--- src/rtl/show_string_pkg.sv ---
// Shared font geometry, blank glyph code and controller state encoding
// for the multi-line string drawing controller.
package show_string_pkg;

    localparam int CHAR_W16 = 8;
    localparam int CHAR_H16 = 16;
    localparam int CHAR_W12 = 6;
    localparam int CHAR_H12 = 12;

    localparam logic [6:0] GLYPH_BLANK = 7'd0;

    typedef enum logic [2:0] {
        ST_IDLE,
        ST_RD,
        ST_ISSUE,
        ST_WAIT,
        ST_FIN
    } state_t;

endpackage

--- src/rtl/string_char_ram.sv ---
// Simple dual-port glyph buffer: one write port, one registered read port.
// A read of the address being written in the same cycle returns the old data.
module string_char_ram #(
    parameter int DEPTH = 32,
    parameter int AW    = $clog2(DEPTH)
) (
    input  logic          clk,
    input  logic          wr_en,
    input  logic [AW-1:0] wr_addr,
    input  logic [6:0]    wr_data,
    input  logic [AW-1:0] rd_addr,
    output logic [6:0]    rd_data
);

    logic [6:0] mem [DEPTH];

    always_ff @(posedge clk) begin
        if (wr_en) begin
            mem[wr_addr] <= wr_data;
        end
        rd_data <= mem[rd_addr];
    end

endmodule

--- src/rtl/show_string_multi_ctrl.sv ---
// Draws the glyph buffer as a wrapped text block, one char per renderer handshake.
// refresh -> first flag 3 cycles; done -> next flag 3 cycles; frame_done one cycle after last done.
module show_string_multi_ctrl
    import show_string_pkg::*;
#(
    parameter int MAX_CHARS  = 32,
    parameter int LINE_CHARS = 12,
    parameter int FONT16     = 1,
    parameter int ORIGIN_X   = 128,
    parameter int ORIGIN_Y   = 16,
    parameter int COORD_W    = 9
) (
    input  logic                         sys_clk,
    input  logic                         sys_rst,
    input  logic                         init_done,
    input  logic                         show_char_done,
    input  logic                         wr_en,
    input  logic [$clog2(MAX_CHARS)-1:0] wr_addr,
    input  logic [6:0]                   wr_data,
    input  logic [$clog2(MAX_CHARS):0]   str_len,
    input  logic                         refresh,
    output logic                         en_size,
    output logic                         show_char_flag,
    output logic [6:0]                   ascii_num,
    output logic [COORD_W-1:0]           start_x,
    output logic [COORD_W-1:0]           start_y,
    output logic                         busy,
    output logic                         frame_done
);

    localparam int AW = $clog2(MAX_CHARS);
    localparam int LW = AW + 1;
    localparam int CW = $clog2(LINE_CHARS + 1);

    localparam logic [COORD_W-1:0] STEP_X   = COORD_W'(FONT16 != 0 ? CHAR_W16 : CHAR_W12);
    localparam logic [COORD_W-1:0] STEP_Y   = COORD_W'(FONT16 != 0 ? CHAR_H16 : CHAR_H12);
    localparam logic [COORD_W-1:0] X0       = COORD_W'(ORIGIN_X);
    localparam logic [COORD_W-1:0] Y0       = COORD_W'(ORIGIN_Y);
    localparam logic [CW-1:0]      COL_LAST = CW'(LINE_CHARS - 1);
    localparam logic [LW-1:0]      LEN_MAX  = LW'(MAX_CHARS);

    state_t             state;
    state_t             state_nxt;
    logic [LW-1:0]      len;
    logic [LW-1:0]      len_clamped;
    logic [AW-1:0]      idx;
    logic [CW-1:0]      col;
    logic [COORD_W-1:0] x_pos;
    logic [COORD_W-1:0] y_pos;
    logic               pending;
    logic [6:0]         rd_data;
    logic               start_frame;
    logic               last_char;
    logic               char_done;

    string_char_ram #(
        .DEPTH (MAX_CHARS),
        .AW    (AW)
    ) u_ram (
        .clk     (sys_clk),
        .wr_en   (wr_en),
        .wr_addr (wr_addr),
        .wr_data (wr_data),
        .rd_addr (idx),
        .rd_data (rd_data)
    );

    assign en_size     = (FONT16 != 0);
    assign busy        = (state != ST_IDLE);
    assign frame_done  = (state == ST_FIN);
    assign len_clamped = (str_len > LEN_MAX) ? LEN_MAX : str_len;
    assign start_frame = (state == ST_IDLE) && init_done && (refresh || pending);
    assign last_char   = ({1'b0, idx} == len - LW'(1));
    assign char_done   = (state == ST_WAIT) && show_char_done;

    always_comb begin
        state_nxt = state;
        case (state)
            ST_IDLE:  if (start_frame) state_nxt = (len_clamped == '0) ? ST_FIN : ST_RD;
            ST_RD:    state_nxt = ST_ISSUE;
            ST_ISSUE: state_nxt = ST_WAIT;
            ST_WAIT:  if (char_done) state_nxt = last_char ? ST_FIN : ST_RD;
            ST_FIN:   state_nxt = ST_IDLE;
            default:  state_nxt = ST_IDLE;
        endcase
        // Losing the LCD mid-frame abandons the frame silently.
        if (state != ST_IDLE && !init_done) begin
            state_nxt = ST_IDLE;
        end
    end

    always_ff @(posedge sys_clk or posedge sys_rst) begin
        if (sys_rst) begin
            state          <= ST_IDLE;
            len            <= '0;
            idx            <= '0;
            col            <= '0;
            x_pos          <= '0;
            y_pos          <= '0;
            pending        <= 1'b0;
            show_char_flag <= 1'b0;
            ascii_num      <= GLYPH_BLANK;
            start_x        <= '0;
            start_y        <= '0;
        end else begin
            state          <= state_nxt;
            show_char_flag <= (state == ST_ISSUE) && init_done;

            if (!init_done || start_frame) begin
                pending <= 1'b0;
            end else if (busy && refresh) begin
                pending <= 1'b1;
            end

            if (start_frame) begin
                len   <= len_clamped;
                idx   <= '0;
                col   <= '0;
                x_pos <= X0;
                y_pos <= Y0;
            end

            if (state == ST_ISSUE) begin
                ascii_num <= rd_data;
                start_x   <= x_pos;
                start_y   <= y_pos;
            end

            // Position advances by adding the glyph pitch; wrap restarts x and steps y.
            if (char_done && init_done && !last_char) begin
                idx <= idx + AW'(1);
                if (col == COL_LAST) begin
                    col   <= '0;
                    x_pos <= X0;
                    y_pos <= y_pos + STEP_Y;
                end else begin
                    col   <= col + CW'(1);
                    x_pos <= x_pos + STEP_X;
                end
            end
        end
    end

endmodule

--- config.mk ---
export PLATFORM = asap7
export DESIGN_NAME = show_string_multi_ctrl
export DESIGN_NICKNAME = d
export VERILOG_FILES = /design/src/rtl/show_string_pkg.sv /design/src/rtl/string_char_ram.sv /design/src/rtl/show_string_multi_ctrl.sv
export SDC_FILE = /design/constraint.sdc
export NUM_CORES = 1
export LEC_CHECK = 0
export BUFFER_PORTS_ARGS = -buffer_cell BUFx2_ASAP7_75t_R
export CORE_ASPECT_RATIO = 1.75
export CORE_MARGIN = 1
export CORE_UTILIZATION = 60
export CORNER = TC
export CTS_BUF_LIST = BUFx4_ASAP7_75t_R BUFx8_ASAP7_75t_R BUFx16f_ASAP7_75t_R
export DETAILED_ROUTE_END_ITERATION = 12
export MAX_ROUTING_LAYER = M5
export PLACE_DENSITY_LB_ADDON = 0.08
export SLEW_MARGIN = 40
export SYNTH_ARGS = -nofsm -noshare
export SYNTH_HDL_FRONTEND = slang
export SYNTH_SLANG_ARGS = --single-unit
--- constraint.sdc ---
# times in ps, capacitances in fF
create_clock -name sys_clk -period 530 [get_ports sys_clk]
set_clock_uncertainty 15 [all_clocks]
set_input_delay 53 -clock sys_clk [delete_from_list [all_inputs] [get_ports sys_clk]]
set_output_delay 53 -clock sys_clk [all_outputs]
set_load 2 [all_outputs]
# Word level (Yosys, flattened, before mapping)
# Memory sizes are Yosys's and may differ from the RTL's. A register that Yosys moved wholly into a read port is not among the register bits.
# Cells that the tools add are included.
totals:
  regBits: 63
  ramBits: 224
  input_bits: 24
  output_inout_bits: 29
  word_cells: 66
  memories: 1
memory_table:
  columns: ["name", "words", "width", "rd", "rd_ports_with_merged_regs", "write_ports", "line_no", "source"]
  rows:
  - ["u_ram.mem", 32, 7, 1, 1, 1, "string_char_ram.sv:15", "logic [6:0] mem [DEPTH];"]
op_classes:
  add_sub_neg: 5
  n_lt_le_gt_ge: 1
  eq_ne: 8
  n_mux: 22
  reduce_logical: 18
op_table:
  columns: ["cell", "count"]
  rows:
  - ["$mux W9", 6]
  - ["$mux W3", 5]
  - ["$mux W4", 3]
  - ["$pmux W3 S4", 1]
  - ["$mux W5", 2]
  - ["$add A9 B4 Y9 const B", 1]
  - ["$add A9 B5 Y9 const B", 1]
  - ["$logic_and A1 B1 Y1", 8]
  - ["$eq A3 B2 Y1 const B", 2]
  - ["$eq A5 B6 Y1", 1]
  - ["$gt A6 B6 Y1 const B", 1]
  - ["$logic_not A6 Y1", 1]
  - ["$mux W6", 1]
  - ["$ne A3 B2 Y1 const B", 2]
  - ["$sub A6 B1 Y6 const B", 1]
  - ["$add A5 B1 Y5 const B", 1]
  - ["$add A4 B1 Y4 const B", 1]
  - ["$eq A4 B4 Y1 const B", 1]
  - ["$mux W1", 4]
  - ["$reduce_bool A2 Y1", 2]
  - ["$eq A3 B1 Y1 const B", 1]
  - ["$eq A3 B3 Y1 const B", 1]
  - ["$logic_not A3 Y1", 1]
  - ["$reduce_bool A3 Y1", 1]
  - ["other kinds (3)", 5]

# Longest topological paths before layout
# Gate-level depths: netlist of the first run.
depth:
  ltp_word: 7
  ltp_mapped: 8
  depth_no_buf: 6

# Hierarchy
# A second synthesis of the first run with hierarchy kept.
unflattened:
  cells_unflattened: 1570
  area_unflattened_um2: 201.277
modules_own_cells:
  columns: ["module", "n_inst", "cells_each", "area_per_inst_um2", "seq_area_each_um2"]
  rows:
  - ["string_char_ram", 1, 1254, 156.837, 67.360]
  - ["show_string_multi_ctrl", 1, 316, 44.440, 21.608]

# Worst setup path before layout of the first run
# Ideal clock, no wire load.
synth_timing:
  kind: "reg-to-reg"
  startpoint: "register len[0]"
  endpoint: "register y_pos[7]"
  setup_time_ps: 20.0
  arrival_ps: 282.8
  required_ps: 495.0
  setup_slack_ps: 212.3
  path_stages_with_launch: 8
  path_buffers: 1
  synth_period_minus_slack_ps: 317.7
  cell_sequence: "DFFASRHQNx1 -> AND3x4 -> XNOR2x1 -> AO221x2 -> OA31x2 -> BUFx6f -> AO31x2 -> AND3x2"
synth_between:
  elab_chain_cells: 5
synth_lines:
  columns: ["element", "line_no", "source"]
  rows:
  - ["from (decl)", "show_string_multi_ctrl.sv:44", "logic [LW-1:0] len;"]
  - ["from (signal assigned)", "show_string_multi_ctrl.sv:116", "len <= len_clamped;"]
  - ["$sub A6 B1 Y6", "show_string_multi_ctrl.sv:73", "assign last_char = ({1'b0, idx} == len - LW'(1));"]
  - ["$eq A5 B6 Y1", "show_string_multi_ctrl.sv:73", null]
  - ["$logic_not A1 Y1", "show_string_multi_ctrl.sv:130", "if (char_done && init_done && !last_char) begin"]
  - ["$logic_and A1 B1 Y1", "show_string_multi_ctrl.sv:130", null]
  - ["$mux W9", "show_string_multi_ctrl.sv:130", null]
  - ["to (signal assigned)", "show_string_multi_ctrl.sv:135", "y_pos <= y_pos + STEP_Y;"]
  - ["to (decl)", "show_string_multi_ctrl.sv:49", "logic [COORD_W-1:0] y_pos;"]
# No other way between the ends.
# A chain may end at the register's enable or synchronous reset.

==> results of run 1 <==
==> power groups by stage <==
stage          Sequential, mW  Combinational, mW  Clock (mW)
3_5_place_dp            0.994              0.594           0
4_1_cts                 0.975              0.600       0.414
6_report                0.974              0.600       0.412
2_1_floorplan           0.967              0.539           0
3_3_place_gp            0.995              0.588           0
5_1_grt                 0.981              0.627       0.430
==> area by class of cell <==
cell class	count	area, µm²	share of cell area
clock buffers	18	4.83	0.0237
clock inverters	7	0.700	0.00343
inverters	66	2.95	0.0145
multi-input cells	918	93.0	0.457
flip-flops and latches	288	89.0	0.437
well taps	174	5.07	0.0249
tie cells	61	2.67	0.0131
repair buffers	74	5.55	0.0273
==> layer usage <==
layer / vias to the layer above / wire length [µm]
M7: - / 0
M6: 0 / 0
M5: 0 / 125
M4: 67 / 198
M3: 512 / 2250
M2: 6971 / 1370
M1: 4748 / -
==> cells in the final DEF (no fill, tap or decap), drive strengths merged, types with 2 or more instances in the layout <==
cell type  instances
DFFHQN           231
NAND2            181
AO21             163
OA21             158
NOR2             121
BUF               92
INV               72
TIEHI             58
DFFASRHQN         57
AO221             56
AND2              53
AND3              32
OR3               24
OR2               20
OA211             17
OAI21             14
NAND3             13
AOI221             9
AO31               9
AND4               8
AO222              7
OAI22              7
AO22               4
XNOR2              4
OR4                3
OR5                3
TIELO              3
AOI21              2
OA31               2
AO32               2
==> cells by family (layout without fill, tap and decap cells) <==
| family | count (synthesis) | in the layout | share of synthesized area |
|---|---|---|---|
| AO/OA/AOI/OAI | 453 | 453 | 0.260 |
| AND/OR/NAND/NOR | 460 | 460 | 0.215 |
| buffers and inverters | 181 | 165 | 0.0608 |
| XOR/XNOR | 5 | 5 | 0.00436 |
| other | 2 | 61 | 0.000451 |
| flip-flops | 288 | 288 | 0.459 |
==> sequential cells by signal, indices dropped and copies added, names as in the netlist <==
signal,flops
u_ram.mem,224
start_y,9
y_pos,9
ascii_num,7
u_ram.rd_data,7
len,6
start_x,6
x_pos,6
idx,5
col,4
state,3
pending,1
show_char_flag,1
==> worst max-delay path, cell delays in order, from the launching register on <==
cell         delay (ps)
DFFASRHQNx1         112
INVx1                74
AND2x2               85
AO222x2              59
OA221x2              39
AOI211x1             18
AO31x2               33
==> worst paths after layout <==
| kind | from | end | slack, ps | cells past startpoint |
|---|---|---|---|---|
| max in group asynchronous | sys_rst | start_y[0]$_DFFE_PP0P_ | 378 | 4 |
| hold reg to reg | u_ram.rd_data[0]$_DFF_P_ | ascii_num[0]$_DFFE_PP0P_ | 43 | 2 |
| setup reg to reg | idx[0]$_DFFE_PP0P_ | u_ram.rd_data[6]$_DFF_P_ | 71 | 6 |
| min in group asynchronous | sys_rst | start_x[4]$_DFFE_PP0P_ | 5 | 3 |
| hold / removal | str_len[3] | len[3]$_DFFE_PP0P_ | 1 | 5 |
| setup / recovery | idx[0]$_DFFE_PP0P_ | u_ram.rd_data[6]$_DFF_P_ | 71 | 6 |
==> per-stage QoR <==
step	utilization	std cells
final	0.640	1606
after global routing	0.640	1606
after CTS	0.640	1606
after detailed placement	0.619	1566
after global placement	0.619	1566
after floorplan	-	1448
==> flow_summary.yaml, run 1 <==
floorplanning:
  initial_utilization: 0.609
  ioPinCount: 53
  die_h_um: 25.8
  rows: 87
  dieArea_um2: 402
  die_w_um: 15.6
  core-area_um2: 318
pwr:
  clkPwrFrac: 0.208
  power.internal_mw: 1.38
  power_frac_seq: 0.490
  finalPower_mw: 1.99
  powerDensity_nw_per_um2: 9750
  p_leak_nw: 160
  combPwrFrac: 0.302
  p_sw_frac: 0.305
  p_sw_mw: 0.606
  ir_drop_mv: 3.08
sta:
  period_needed_ps: 459
  tns_ps: 0
  setup_ws_ps: 70.9
  timing.hold.ws_ps: 1.18
  slew_violations: 0
  hold_viol: 0
  fin_crit_sh: 0.866
  setup_viol: 0
  fmax_ghz: 2.18
  rsz0062_at_grt: "no"
  tightest_slew_ps: 185
  slew-limit-headroom: 0.421
place:
  dp_hpwl_um: 2700
  dp_slack_ps: 81.7
  placed_cell_area_um2: 197
  gp_routability_congestion: 0.643
  numPortBuffers: 48
critical_path:
  critPathCaptureType: "flop"
  path_max_fanout: 37
  arrival_ps: 514
  critPathKind: "reg -> reg"
  critPathRequiredTime_ps: 585
  worst_setup_path_start_kind: "flop"
route:
  ant_nets: 0
  drc: 0
  viasPerCell: 7.66
  num_vias: 12300
  wirelength_um: 3940
  wire_per_inst_um: 2.45
  dr.pass1.iters: 4
  drt-initial-drc-count: 295
layout:
  drive_gt1_frac: 0.267
  antennaDiodeCount: 0
  final_nets: 1448
  nFillCells: 1647
  syn_to_final_growth_pct: 5.11
  fin_area_um2: 204
synthesis:
  post-synth-top-count-cell: "DFFHQNx1"
  synthCells: 1389
  seq_area_frac_synth: 0.459
  synthTopCellsByArea: "DFFHQNx1 35%, DFFASRHQNx1 11%, OA21x2 8.3%"
  syn_avg_cell_area_um2: 0.140
  synth_seq_cells: 288
  syn_area_um2: 194
  ys_types: 45
  ys.flop_type: "DFFHQNx1"
  synth_top_area_frac: 0.347
  ys_top_cells_by_count: "231 x DFFHQNx1, 181 x NAND2x1, 163 x AO21x1"
  synth_warnings: 1
  synth_top_area_cell: "DFFHQNx1"
  async_flop_share: 0.198
clocking:
  clkLatencyLatePin_ps: 85
  cts.clk_slew.worst_paths_ps: 21
  root_buffer: "BUFx8"
  cts_tree: "built"
  cts_setup_buffers: 0
  numCtsBuffers: 15
  h-tree-depth: 1
  cts_hold_buf: 15
  cts_resized: 0
  cts_sinks: 288
  clk_path_buf_depth: 3
run_status:
  status: "completed"
job:
  cap_violations: 0
grt:
  grt_usage: 0.152
  grt_pass1_vias: 11200
  busiest_layer: "M3"
  m4_usage: 0.0119
  globalRouteOverflowTotal: 0
  m3_usage: 0.280
  use_m2: 0.237
  grt_pass1_wl_um: 6060
  grt_max_degree: 46
min_path:
  hp-class: "in -> reg"
Note: power is estimated with default switching activity, not from simulation.
==> run 2, diff against run 1 <==
--- a/config.mk
+++ b/config.mk
@@ -5,13 +5,13 @@
 export SDC_FILE = /design/constraint.sdc
 export NUM_CORES = 1
 export LEC_CHECK = 0
-export BUFFER_PORTS_ARGS = -buffer_cell BUFx2_ASAP7_75t_R
 export CORE_ASPECT_RATIO = 1.75
 export CORE_MARGIN = 1
 export CORE_UTILIZATION = 60
 export CORNER = TC
 export CTS_BUF_LIST = BUFx4_ASAP7_75t_R BUFx8_ASAP7_75t_R BUFx16f_ASAP7_75t_R
 export DETAILED_ROUTE_END_ITERATION = 12
+export DONT_BUFFER_PORTS = 1
 export MAX_ROUTING_LAYER = M5
 export PLACE_DENSITY_LB_ADDON = 0.08
 export SLEW_MARGIN = 40
==> flow_summary.yaml, run 2 (synthesis gave the netlist of run 1 again) <==
grt:
  grt_usage: 0.153
  grt_pass1_wl_um: 6080
  globalRouteOverflowTotal: 0
  grt_max_degree: 43
  grt_pass1_vias: 11100
floorplanning:
  die_w_um: 15.6
  dieArea_um2: 402
  initial_utilization: 0.609
  die_h_um: 25.8
  core-area_um2: 318
  ioPinCount: 53
  rows: 87
critical_path:
  arrival_ps: 449
  critPathCaptureType: "flop"
  ff2ff_path_depth: 7
  critPathRequiredTime_ps: 590
  path_max_fanout: 34
  critPathKind: "reg -> reg"
  worst_setup_path_start_kind: "flop"
sta:
  tns_ps: 0
  setup_ws_ps: 141
  fin_crit_sh: 0.734
  setup_viol: 0
  rsz0062_at_grt: "no"
  period_needed_ps: 389
  slew-limit-headroom: 0.464
  slew_violations: 0
  hold_viol: 0
  tightest_slew_ps: 172
  fmax_ghz: 2.57
clocking:
  cts_setup_buffers: 0
  clkLatencyLatePin_ps: 84
  cts_sinks: 288
  numCtsBuffers: 15
  root_buffer: "BUFx8"
  h-tree-depth: 1
  cts.clk_slew.worst_paths_ps: 20
  cts_tree: "built"
  clk_path_buf_depth: 3
route:
  routed-wl-m4_um: 256
  wire_per_inst_um: 2.49
  route.m3.wl_um: 2210
  wirelength_um: 3960
  dr.pass1.iters: 4
  viasPerCell: 7.70
  wl_m2_um: 1420
  drc: 0
  num_vias: 12200
  drt-initial-drc-count: 257
  ant_nets: 0
  dr.max_layer_used: "M5"
layout:
  antennaDiodeCount: 0
  largest_reg_flops: 224
  final_cell_mix: "231 x DFFHQNx1, 181 x NAND2x1, 163 x AO21x1"
  syn_to_final_growth_pct: 4.42
  largest-register: "u_ram.mem"
  final_nets: 1432
  layout_commonest_cell: "DFFHQNx1"
  instances_no_fill: 1590
  utilization: 0.636
  nFillCells: 1639
  reg_top3: "u_ram.mem (224), start_y (9), y_pos (9)"
  drive_gt1_frac: 0.258
place:
  gp_routability_congestion: 0.633
  dp_slack_ps: 151
  numPortBuffers: 0
  dp_hpwl_um: 2620
  dpl.cell_count: 1520
min_path:
  hp-class: "in -> reg"
  hold_depth: 4
run_status:
  status: "completed"
pwr:
  finalPower_mw: 1.97
  powerDensity_nw_per_um2: 9740
  ir_drop_mv: 2.87
  p_leak_nw: 159
job:
  cap_violations: 0
==> run 2: changes by cell type in the layout (fill, tap and decap cells not counted) <==
cell | before | now
INVx2 | 8 | 6
CKINVDCx5p33 | 1 | 0
BUFx3 | 11 | 13
BUFx2 | 63 | 45
INVx4 | 0 | 2
INVx3 | 2 | 3
==> run 2: layout make-up <==
type,instances,area (µm²),share of cell area
Timing Repair Buffer,58,4.42,0.0218
Clock inverter,7,0.510,0.00252
Sequential cell,288,89.0,0.439
Inverter,66,2.95,0.0145
Multi-Input combinational cell,918,93.0,0.460
Clock buffer,18,4.83,0.0238
Tie cell,61,2.67,0.0132
Tap cell,174,5.07,0.0251
==> run 2: worst max-delay path, stage by stage, from the launching register on <==
cell and delay (ps):
DFFASRHQNx1 113, BUFx3 67, OR2x2 40, OAI21x1 10
AO21x1 26, AO221x1 36, OA211x2 40, AO31x2 21
==> run 2: where the power goes <==
part / leakage [nW] / switching [mW] / internal (mW)
clock: 7.99 / 0.215 / 0.196
sequential: 61.6 / 0.112 / 0.858
combinational: 89.7 / 0.276 / 0.313
==> run 2: through the flow <==
step | hold WS [ps] | cell area [µm²]
CTS | 1.60 | 202
floorplan | 40.5 | 196
finish | 2.60 | 202
global route | 1.88 | 202
global placement | 41.3 | 194
detailed placement | 41.6 | 194
==> run 2: metal layers <==
| metal | global-route usage | up-vias |
|---|---|---|
| M1 | - | 4717 |
| M2 | 0.252 | 6948 |
| M3 | 0.275 | 526 |
| M4 | 0.0153 | 53 |
| M5 | 0.0190 | 0 |
| M6 | - | 0 |
| M7 | - | - |
==> run 2: worst paths after layout <==
kind / from / endpoint / slack [ps]
min: show_char_done / idx[4]$_DFFE_PP0P_ / 3
max reg2reg: idx[1]$_DFFE_PP0P_ / u_ram.rd_data[5]$_DFF_P_ / 141
max: idx[1]$_DFFE_PP0P_ / u_ram.rd_data[5]$_DFF_P_ / 141
max in group asynchronous: sys_rst / show_char_flag$_DFF_PP0_ / 425
min reg2reg: y_pos[1]$_DFFE_PP0P_ / y_pos[1]$_DFFE_PP0P_ / 47
min in group asynchronous: sys_rst / len[3]$_DFFE_PP0P_ / 5
==> run 2: repair_timing <==
action / in CTS / in global routing
gates resized for setup: 0 / 0
hold endpoints to repair: 272 / 0
hold buffers: 45 / 0
==> run 3, diff against run 2 <==
--- a/config.mk
+++ b/config.mk
@@ -7,7 +7,7 @@
 export LEC_CHECK = 0
 export CORE_ASPECT_RATIO = 1.75
 export CORE_MARGIN = 1
-export CORE_UTILIZATION = 60
+export CORE_UTILIZATION = 57
 export CORNER = TC
 export CTS_BUF_LIST = BUFx4_ASAP7_75t_R BUFx8_ASAP7_75t_R BUFx16f_ASAP7_75t_R
 export DETAILED_ROUTE_END_ITERATION = 12
==> constraint.sdc (replaced) <==
# times in ps, capacitances in fF
create_clock -name sys_clk -period 335 [get_ports sys_clk]
set_clock_uncertainty 15 [all_clocks]
set_input_delay 33.5 -clock sys_clk [delete_from_list [all_inputs] [get_ports sys_clk]]
set_output_delay 33.5 -clock sys_clk [all_outputs]
set_load 2 [all_outputs]
==> flow_summary.yaml, run 3 (synthesis gave the netlist of run 1 again) <==
critical_path:
  slowest_stage: "DFFASRHQNx1"
  path_cells: "AND3x4 > XNOR2x1 > AO221x2 > OA31x2 > BUFx3 > AND3x1 > AO221x2"
  worst_setup_path_start_kind: "flop"
  critPathCaptureType: "flop"
  critPathKind: "reg -> reg"
  critPathRequiredTime_ps: 394
  arrival_ps: 394
  crit_top_cell: "AO221x2"
  path_max_fanout: 8
  critPathMaxStageDelay_ps: 79
layout:
  drive_gt1_frac: 0.282
  multi_input_area_um2: 93.3
  largest-register: "u_ram.mem"
  syn_to_final_growth_pct: 7.28
  final_cell_mix: "231 x DFFHQNx1, 181 x NAND2x1, 163 x AO21x1"
  reg_top3: "u_ram.mem (224), start_y (9), y_pos (9)"
  final_nets: 1476
  antennaDiodeCount: 0
  largest_reg_flops: 224
  seq_area_um2: 89.0
  utilization: 0.617
  layout_commonest_cell: "DFFHQNx1"
  nFillCells: 1756
clocking:
  cts.clk_slew.worst_paths_ps: 23
  clkLatencyLatePin_ps: 85
  h-tree-depth: 1
  cts_sinks: 288
  numCtsBuffers: 15
  cts_tree: "built"
  clk_path_buf_depth: 3
  root_buffer: "BUFx8"
route:
  wire_per_inst_um: 2.46
  wirelength_um: 4030
  num_vias: 12300
  drt-initial-drc-count: 233
  drc: 0
  viasPerCell: 7.48
  ant_nets: 0
  dr.pass1.iters: 4
pwr:
  power.internal_mw: 2.24
  finalPower_mw: 3.21
  combPwrFrac: 0.312
  powerDensity_nw_per_um2: 15400
  ir_drop_mv: 4.92
  p_sw_frac: 0.300
  clkPwrFrac: 0.215
  p_leak_nw: 170
  power_frac_seq: 0.473
  p_sw_mw: 0.963
place:
  gp_routability_congestion: 0.634
  numPortBuffers: 0
  dp_hpwl_um: 2680
floorplanning:
  initial_utilization: 0.575
  dieArea_um2: 421
  die_w_um: 15.9
  rows: 90
  die_h_um: 26.4
  ioPinCount: 53
  core-area_um2: 337
sta:
  slew_violations: 0
  fin_crit_sh: 0.999
  setup_viol: 0
  rsz0062_at_grt: "yes"
  tightest_slew_ps: 172
  period_needed_ps: 335
  slew-limit-headroom: 0.463
  hold_viol: 0
  fmax_ghz: 2.99
grt:
  grt_pass1_wl_um: 6110
  grt_pass1_vias: 11100
  grt_usage: 0.150
  grt_max_degree: 58
  globalRouteOverflowTotal: 0
run_status:
  status: "completed"
job:
  cap_violations: 0
min_path:
  hp-class: "in -> reg"
-- run 3: cell count changes in the layout (fill, tap and decap cells not counted), sizes merged --
cell and change:
BUF +48, INV -4
-- run 3: area by class of cell --
| type | count | area share |
|---|---|---|
| well taps | 180 | 0.0252 |
| flip-flops and latches | 288 | 0.428 |
| multi-input cells | 918 | 0.448 |
| clock buffers | 22 | 0.0266 |
| clock inverters | 3 | 0.00112 |
| tie cells | 61 | 0.0128 |
| inverters | 66 | 0.0142 |
| repair buffers | 102 | 0.0439 |
-- run 3: per-stage QoR --
stage | setup TNS, ps | hold slack [ps] | setup slack, ps | cells | cell area (µm²)
2_1_floorplan | 0 | 21.0 | 17.3 | 1448 | 196
3_3_place_gp | -0.945 | 22.7 | -0.945 | 1550 | 197
3_5_place_dp | -3.42 | 22.5 | -1.25 | 1550 | 197
4_1_cts | 0 | 0.617 | 3.08 | 1636 | 207
5_1_grt | -25.6 | 0.286 | -5.63 | 1640 | 208
6_report | 0 | 1.93 | 0.236 | 1640 | 208
-- run 3: power by group through the flow --
stage	logic [mW]	registers, mW	clock network (mW)
after floorplan	0.852	1.53	0
after global placement	0.946	1.55	0
after detailed placement	0.951	1.55	0
after CTS	0.998	1.52	0.693
after global routing	1.05	1.53	0.720
final	1.00	1.52	0.688
-- run 3: worst max-delay path: cells and delay by family (launching register included) --
kind	cells	cell delay, ps
AND/OR/NAND/NOR	2	61
XOR/XNOR	1	23
buffers and inverters	1	29
flip-flops	1	79
AO/OA/AOI/OAI	3	114
-- run 3: repair_timing --
item / in CTS / in global routing
gates cloned: 0 / 0
hold buffers: 57 / 3
endpoints found under the hold margin: 300 / 5
setup buffers: 4 / 1
pin swaps: 0 / 3
setup endpoints to repair: 3 / 11
-- run 3: per-layer routing --
| layer | wire length [µm] | share of wire | up-vias | track usage |
|---|---|---|---|---|
| M1 | - | - | 4806 | - |
| M2 | 1380 | 0.34 | 6922 | 0.241 |
| M3 | 2330 | 0.58 | 489 | 0.276 |
| M4 | 258 | 0.064 | 53 | 0.0152 |
| M5 | 62 | 0.015 | 0 | 0.0168 |
| M6 | 0 | 0 | 0 | - |
| M7 | 0 | 0 | - | - |
-- run 3: path summary, 6_finish.rpt --
check | slack, ps | from | to | cells past startpoint
worst max-delay path | 0.2 | len[1]$_DFFE_PP0P_ | col[1]$_DFFE_PP0P_ | 7
worst min-delay path | 2 | wr_addr[2] | u_ram.mem[31][4]$_DFFE_PP_ | 3
worst max register to register | 0.2 | len[1]$_DFFE_PP0P_ | col[1]$_DFFE_PP0P_ | 7
worst min register to register | 46 | u_ram.rd_data[0]$_DFF_P_ | ascii_num[0]$_DFFE_PP0P_ | 2
max in group asynchronous | 254 | sys_rst | start_y[1]$_DFFE_PP0P_ | 6
min in group asynchronous | 10 | sys_rst | col[1]$_DFFE_PP0P_ | 6
